$ cat config.mk
export PLATFORM = asap7
export DESIGN_NAME = mem_wb_stage
export DESIGN_NICKNAME = d
export VERILOG_FILES = /design/src/rtl/mem_wb_stage.sv
export SDC_FILE = /design/constraint.sdc
export NUM_CORES = 1
export LEC_CHECK = 0
export BUFFER_PORTS_ARGS = -buffer_cell BUFx3_ASAP7_75t_R
export CAP_MARGIN = 20
export CORE_MARGIN = 1
export CORE_UTILIZATION = 54
export CORNER = BC
export CTS_BUF_LIST = BUFx4_ASAP7_75t_R BUFx8_ASAP7_75t_R
export DETAILED_ROUTE_END_ITERATION = 12
export PLACE_DENSITY_LB_ADDON = 0.12
export RECOVER_POWER = 25
export SYNTH_ARGS = -nofsm -noshare
export SYNTH_HDL_FRONTEND = slang
export SYNTH_SLANG_ARGS = --single-unit
$ cat constraint.sdc
# times in ps, capacitances in fF
create_clock -name clk -period 210 [get_ports clk]
set_clock_uncertainty 20 [all_clocks]
set_input_delay 21 -clock clk [delete_from_list [all_inputs] [get_ports clk]]
set_output_delay 21 -clock clk [all_outputs]
set_load 1 [all_outputs]
$ cat src/rtl/mem_wb_stage.sv
// Memory/write-back stage: runs one LW/LB/SW/SB per handshake over a req/ack bus
// and drives the register-file write port; non-memory instructions retire in one cycle.
module mem_wb_stage #(
    parameter int ACK_TIMEOUT = 64
) (
    input  logic        clk,
    input  logic        rst_n,
    input  logic        in_valid,
    output logic        in_ready,
    input  logic [5:0]  op,
    input  logic        if_reg_write,
    input  logic        if_mem_read,
    input  logic        if_mem_write,
    input  logic [31:0] alu_result,
    input  logic [31:0] store_data,
    input  logic [4:0]  data_write_reg,
    input  logic [31:0] npc,
    output logic        mem_req,
    output logic        mem_we,
    output logic [31:0] mem_addr,
    output logic [31:0] mem_wdata,
    output logic [3:0]  mem_be,
    input  logic        mem_ack,
    input  logic [31:0] mem_rdata,
    output logic        reg_write,
    output logic [4:0]  write_reg,
    output logic [31:0] write_data,
    output logic        mem_err
);
    localparam int CW = $clog2(ACK_TIMEOUT + 1);
    localparam logic [5:0] OP_JAL = 6'b000011;
    localparam logic [5:0] OP_LB  = 6'b100000;
    localparam logic [5:0] OP_SB  = 6'b101000;

    typedef enum logic {IDLE = 1'b0, MEM = 1'b1} state_t;

    // Handshake: a transfer happens on a rising edge where in_valid && in_ready;
    // the bus request is held stable until the first cycle mem_ack is seen high.
    state_t       state;
    state_t       state_next;
    logic [CW-1:0] cnt;
    logic [1:0]   lane;
    logic         lat_lb;
    logic [4:0]   lat_rd;
    logic         accept;
    logic         is_mem;
    logic         timeout;
    logic [7:0]   byte_sel;
    logic [31:0]  load_data;

    assign in_ready = (state == IDLE);
    assign mem_req  = (state == MEM);
    assign accept   = in_valid && in_ready;
    assign is_mem   = if_mem_read || if_mem_write;
    // An ack in the last allowed cycle completes normally rather than timing out.
    assign timeout  = (state == MEM) && !mem_ack && (cnt == CW'(ACK_TIMEOUT - 1));

    assign byte_sel  = mem_rdata[{lane, 3'b000} +: 8];
    assign load_data = lat_lb ? {{24{byte_sel[7]}}, byte_sel} : mem_rdata;

    always_comb begin
        state_next = state;
        case (state)
            IDLE: if (accept && is_mem) state_next = MEM;
            MEM:  if (mem_ack || timeout) state_next = IDLE;
        endcase
    end

    always_ff @(posedge clk or negedge rst_n) begin
        if (!rst_n) begin
            state <= IDLE;
            cnt   <= '0;
        end else begin
            state <= state_next;
            if (accept && is_mem)
                cnt <= '0;
            else if (state == MEM && !mem_ack)
                cnt <= cnt + 1'b1;
        end
    end

    // Request attributes are captured once at accept so the bus sees them stable.
    always_ff @(posedge clk or negedge rst_n) begin
        if (!rst_n) begin
            mem_addr  <= '0;
            mem_we    <= 1'b0;
            mem_wdata <= '0;
            mem_be    <= '0;
            lane      <= '0;
            lat_lb    <= 1'b0;
            lat_rd    <= '0;
        end else if (accept && is_mem) begin
            mem_addr <= {alu_result[31:2], 2'b00};
            mem_we   <= if_mem_write;
            lane     <= alu_result[1:0];
            lat_lb   <= (op == OP_LB);
            lat_rd   <= data_write_reg;
            if (if_mem_write && op == OP_SB) begin
                mem_be    <= 4'b0001 << alu_result[1:0];
                mem_wdata <= {4{store_data[7:0]}};
            end else if (if_mem_write) begin
                mem_be    <= 4'b1111;
                mem_wdata <= store_data;
            end else begin
                mem_be    <= 4'b1111;
                mem_wdata <= '0;
            end
        end
    end

    // write_reg/write_data only change alongside a strobe and hold otherwise.
    always_ff @(posedge clk or negedge rst_n) begin
        if (!rst_n) begin
            reg_write  <= 1'b0;
            write_reg  <= '0;
            write_data <= '0;
            mem_err    <= 1'b0;
        end else begin
            reg_write <= 1'b0;
            if (accept && !is_mem && if_reg_write && data_write_reg != 5'd0) begin
                reg_write  <= 1'b1;
                write_reg  <= data_write_reg;
                write_data <= (op == OP_JAL) ? npc : alu_result;
            end else if (state == MEM && mem_ack && !mem_we && lat_rd != 5'd0) begin
                reg_write  <= 1'b1;
                write_reg  <= lat_rd;
                write_data <= load_data;
            end
            if (timeout)
                mem_err <= 1'b1;
        end
    end
endmodule
==> out/results.txt, run 1 <==
most used cell, CP -> AND2x2
Total Wirelength -> 4.10 mm
CTS buffer count -> 17
CTS Buffer Depth -> 2
worst setup path category -> reg2reg
Setup TNS Final -> -45.2 ps
status -> complete, but fails checks
fin area -> 169 µm²
fin util -> 0.890
total track usage -> 0.157
post-synthesis sequential area ratio -> 0.443
crit path time final -> 215 ps
synthesized flop and latch total -> 122
# DRC -> 0
Crit. End Element -> flop
Post-synth top flop -> DFFASRHQNx1
setup bufs post-CTS -> 0
drt via density -> 7.43
CP peak stage delay -> 46 ps
setup slack, reg-to-reg -> -5 ps
Syn Inst Count -> 680
PD cells -> 21100 mW/mm²
Root Buffer -> BUFx4
Worst EP required -> 233 ps
syn avg cell area -> 0.153 µm²
crit-path cells -> AND2x2 > OA21x2 > BUFx3 > AND2x2 > BUFx2 > AO21x1
vias in the first global route -> 9324
Worst Max-Slew Pin Slew -> 107 ps
CTS sink count -> 122
number of synthesis warnings -> 1
worst setup margin -> -4.61 ps
ratio of cells with drive above 1 in the final layout -> 0.637
Initial DRC Count -> 459
Die ar. -> 253 µm²
Ports -> 256
maximum vdd drop -> 8.54 mV
Max Freq -> 4.66 GHz
slew margin rel. -> 0.665
Largest regs -> mem_wdata: 32 flops, write_data: 32 flops, mem_addr: 30 flops
Initial Util -> 0.548
failing checks -> setup timing
drt pass-1 iters -> 5
Buffers on Ports -> 253
DR vias -> 11854
crit path DAT -> 237 ps
Die Wd -> 15.9 µm
row count -> 51
fillers -> 583
pin count of the biggest net entering global routing -> 33
final setup fails -> 31
CTS tree -> done
clock latency on the worst-skew pair -> 59 ps
hpwl dp -> 2.18 mm
crit-path max FO -> 25
Cell Area, Placed -> 135 µm²
total power -> 3.57 mW
H-tree levels -> 4
first-pass GRT wire length -> 4.93 mm
Fin. Hold Viols -> 0
area grow syn2layout -> 62.4%
reported max-cap violation count -> 0
Die Y -> 15.9 µm
fraction of registers with async set/reset -> 1.00
nets@finish -> 1626
Netlist cell types -> 41
post-synthesis cell area -> 104 µm²
gpl congestion -> 0.594
CP startpoint kind -> flop
Final ANT Viol Nets -> 0
Leak -> 88.3 nW
slowest stage cell, crit path -> DFFASRHQNx1
Routed WL per cell -> 2.57 µm
core area -> 190 µm²
clock slew at reported path FFs -> 14 ps
worst hold path class -> in2reg
total grt overflow -> 0
Ant. Diodes -> 0
period utilization -> 1.02
final slew viol count -> 0
## critical path, delay by kind of cell (launching register included)
family                 cells  cell delay (ps)
flip-flops                 1               46
AND/OR/NAND/NOR            2               46
AO/OA/AOI/OAI              2               34
buffers and inverters      2               44
## report_power, final
group / switching [mW] / internal, mW
logic: 0.677 / 0.872
clock network: 0.411 / 0.406
registers: 0.125 / 1.08
## cells in the final DEF (no fill, tap or decap), types with 18 or more instances in the layout
cell type      n
AND4x1        31
AO221x1       18
BUFx2        427
AO222x2       49
TIEHIx1      122
OA21x2        28
DFFASRHQNx1  122
BUFx3        277
INVx1        114
AND2x2        52
AO21x1        59
OA31x2        27
## layout make-up
| cell class | instances | area, µm² | area share |
|---|---|---|---|
| Tap cell | 102 | 2.97 | 0.0176 |
| Tie cell | 124 | 5.42 | 0.0320 |
| Timing Repair Buffer | 720 | 57.7 | 0.341 |
| Multi-Input combinational cell | 379 | 47.7 | 0.282 |
| Clock buffer | 18 | 3.00 | 0.0177 |
| Sequential cell | 122 | 46.2 | 0.273 |
| Clock inverter | 14 | 1.18 | 0.00697 |
| Inverter | 116 | 5.12 | 0.0302 |
## cell families (layout without fill, tap and decap cells)
logic type	after synthesis	count (layout)	share of synthesized area
flip-flops	122	122	0.443
other	2	124	0.000839
XOR/XNOR	2	2	0.00322
AND/OR/NAND/NOR	147	147	0.141
buffers and inverters	177	868	0.0987
AO/OA/AOI/OAI	230	230	0.313
## repair_timing
| action | in CTS | in global routing |
|---|---|---|
| setup endpoints to repair | 0 | 14 |
| gates resized for setup | 0 | 2 |
| endpoints found under the hold margin | 241 | 69 |
| hold buffers | 236 | 185 |
## synth_stat cells, types with 8 or more instances
library cell  instances  share of area
NAND2x1              11         0.0092
OA21x2               28          0.027
OA31x2               27          0.057
INVx1               114          0.048
BUFx3                10         0.0084
BUFx2                43          0.030
NOR3x1                8          0.012
DFFASRHQNx1         122           0.44
AO22x1                8          0.010
OR4x1                11          0.011
BUFx6f                8          0.011
NOR2x1               10         0.0084
AO221x1              18          0.025
AO21x1               59          0.049
AND4x1               31          0.030
AND3x1                8         0.0067
AO222x2              49          0.082
AND2x2               53          0.044
## final timing paths
path	depth (start not counted)	start	end
worst max register to register	6	mem_req	mem_addr[9]
max in group asynchronous	7	rst_n	write_data[0]
worst min-delay path	5	mem_rdata[18]	write_data[18]
worst max-delay path	6	mem_req	mem_addr[9]
worst min register to register	1	mem_err	mem_err
min in group asynchronous	6	rst_n	write_reg[3]
## per-layer routing
metal / wire length (µm) / GRT usage
M2: 1030 / 0.336
M3: 2140 / 0.320
M4: 700 / 0.0656
M5: 232 / 0.0528
M6: 3 / 0
M7: 4 / 0
## stage by stage
step | hold slack, ps | cells | setup WS, ps
final | 2.35 | 1595 | -4.61
after global routing | -0.353 | 1595 | -8.44
after CTS | -24.1 | 1409 | 3.88
after detailed placement | 14.1 | 1141 | 7.31
after global placement | 12.7 | 1141 | 9.42
after floorplan | -15.9 | 802 | 6.20
Power figures use the tool's default switching activity.
==> run 2, diff against run 1 <==
SKIP_CTS_REPAIR_TIMING = 1   (was not set)
==> out/results.txt, run 2 (synthesis results as in run 1) <==
H-tree levels -> 4
fin util -> 0.819
Largest regs -> mem_wdata: 32 flops, write_data: 32 flops, mem_addr: 30 flops
vias in the first global route -> 7963
crit path DAT -> 233 ps
failing checks -> hold timing, setup timing
Cell Area, Placed -> 135 µm²
row count -> 51
worst setup path category -> reg2reg
sw power -> 1.12 mW
sw frac -> 0.328
CTS Buffer Depth -> 2
fillers -> 818
Max Freq -> 4.75 GHz
CTS tree -> done
Clock power frac -> 0.234
Worst EP required -> 233 ps
CP Buf/Inv Count -> 2
critical path's top delay family -> simple AND/OR/NAND/NOR gates
Initial Util -> 0.548
crit path time final -> 210 ps
gpl congestion -> 0.594
drt via density -> 7.19
crit-path cells -> AND2x2 > OA21x2 > BUFx3 > AND2x2 > BUFx2 > AO21x1
CTS sink count -> 122
Final ANT Viol Nets -> 0
total grt overflow -> 0
PD cells -> 21900 mW/mm²
nets@finish -> 1442
hold slack -> -22.1 ps
Die Wd -> 15.9 µm
Fin. Hold Viols -> 70
Comb pwr share -> 0.417
Setup WS pre-CTS -> 7.31 ps
Worst Max-Slew Pin Slew -> 104 ps
slowest stage cell, crit path -> DFFASRHQNx1
total track usage -> 0.135
CP startpoint kind -> flop
clock slew at reported path FFs -> 12 ps
crit-path max FO -> 25
worst hold path class -> in2reg
core area -> 190 µm²
Total Wirelength -> 3.26 mm
maximum vdd drop -> 7.29 mV
# DRC -> 0
M3 wire length -> 1.56 mm
DR vias -> 10148
ratio of cells with drive above 1 in the final layout -> 0.586
wire length on M2 -> 943 µm
worst setup margin -> -0.361 ps
hpwl dp -> 2.18 mm
fin area -> 156 µm²
Leak -> 80.1 nW
first-pass GRT wire length -> 4.23 mm
drt pass-1 iters -> 4
clock latency on the worst-skew pair -> 58 ps
Buffers on Ports -> 253
most used cell, CP -> AND2x2
CTS buffer count -> 17
Ant. Diodes -> 0
slew margin rel. -> 0.673
CP peak stage delay -> 45 ps
status -> complete, but fails checks
WL M4 -> 589 µm
period utilization -> 1.00
internal power component -> 2.29 mW
Initial DRC Count -> 320
pin count of the biggest net entering global routing -> 35
Layout Cells excl Fill -> 1411
Die ar. -> 253 µm²
Routed WL per cell -> 2.31 µm
sequential share of power -> 0.350
Placed Cells -> 1141
final setup fails -> 1
Ports -> 256
Die Y -> 15.9 µm
Crit. End Element -> flop
commonest non-fill, non-tap cells in the layout -> BUFx3, BUFx2, DFFASRHQNx1, TIEHIx1, INVx1
reported max-cap violation count -> 0
Root Buffer -> BUFx4
most common cell after layout, fill and taps aside -> BUFx3
total power -> 3.41 mW
final slew viol count -> 0
Setup TNS Final -> -0.361 ps
area grow syn2layout -> 49.5%
## run 2: worst min-delay path, delay by kind of cell
| family | cells | cell delay, ps |
|---|---|---|
| AO/OA/AOI/OAI | 2 | 35 |
| buffers and inverters | 1 | 11 |
## run 2: cell type report
| class | instances | area [µm²] | share of cell area |
|---|---|---|---|
| tie cells | 124 | 5.42 | 0.0348 |
| multi-input cells | 379 | 47.7 | 0.306 |
| repair buffers | 536 | 44.2 | 0.284 |
| clock buffers | 18 | 3.00 | 0.0193 |
| inverters | 116 | 5.12 | 0.0328 |
| flip-flops and latches | 122 | 46.2 | 0.297 |
| well taps | 102 | 2.97 | 0.0191 |
| clock inverters | 14 | 1.18 | 0.00758 |
## run 2: power by group through the flow
stage	Clock, mW	Combinational (mW)	Sequential, mW
after global routing	0.828	1.47	1.20
after global placement	0	1.28	1.20
after detailed placement	0	1.29	1.20
final	0.797	1.42	1.19
after floorplan	0	0.731	1.19
after CTS	0.801	1.29	1.19
## run 2: per-layer routing
| layer | vias up | part of all wire | global-route usage |
|---|---|---|---|
| M1 | 3594 | - | - |
| M2 | 5238 | 0.29 | 0.309 |
| M3 | 1125 | 0.48 | 0.247 |
| M4 | 191 | 0.18 | 0.0600 |
| M5 | 0 | 0.052 | 0.0520 |
| M6 | 0 | 0 | 0 |
| M7 | - | 0 | 0 |
## run 2: worst paths after layout
path,startpoint,endpoint,slack [ps],depth (start not counted)
setup reg to reg,mem_req,mem_addr[10],-0.4,6
hold / removal,mem_rdata[1],write_data[1],-22,3
max in group asynchronous,rst_n,mem_addr[16],104,7
min in group asynchronous,rst_n,mem_be[2],15,6
setup / recovery,mem_req,mem_addr[10],-0.4,6
hold reg to reg,mem_err,mem_err,18,1
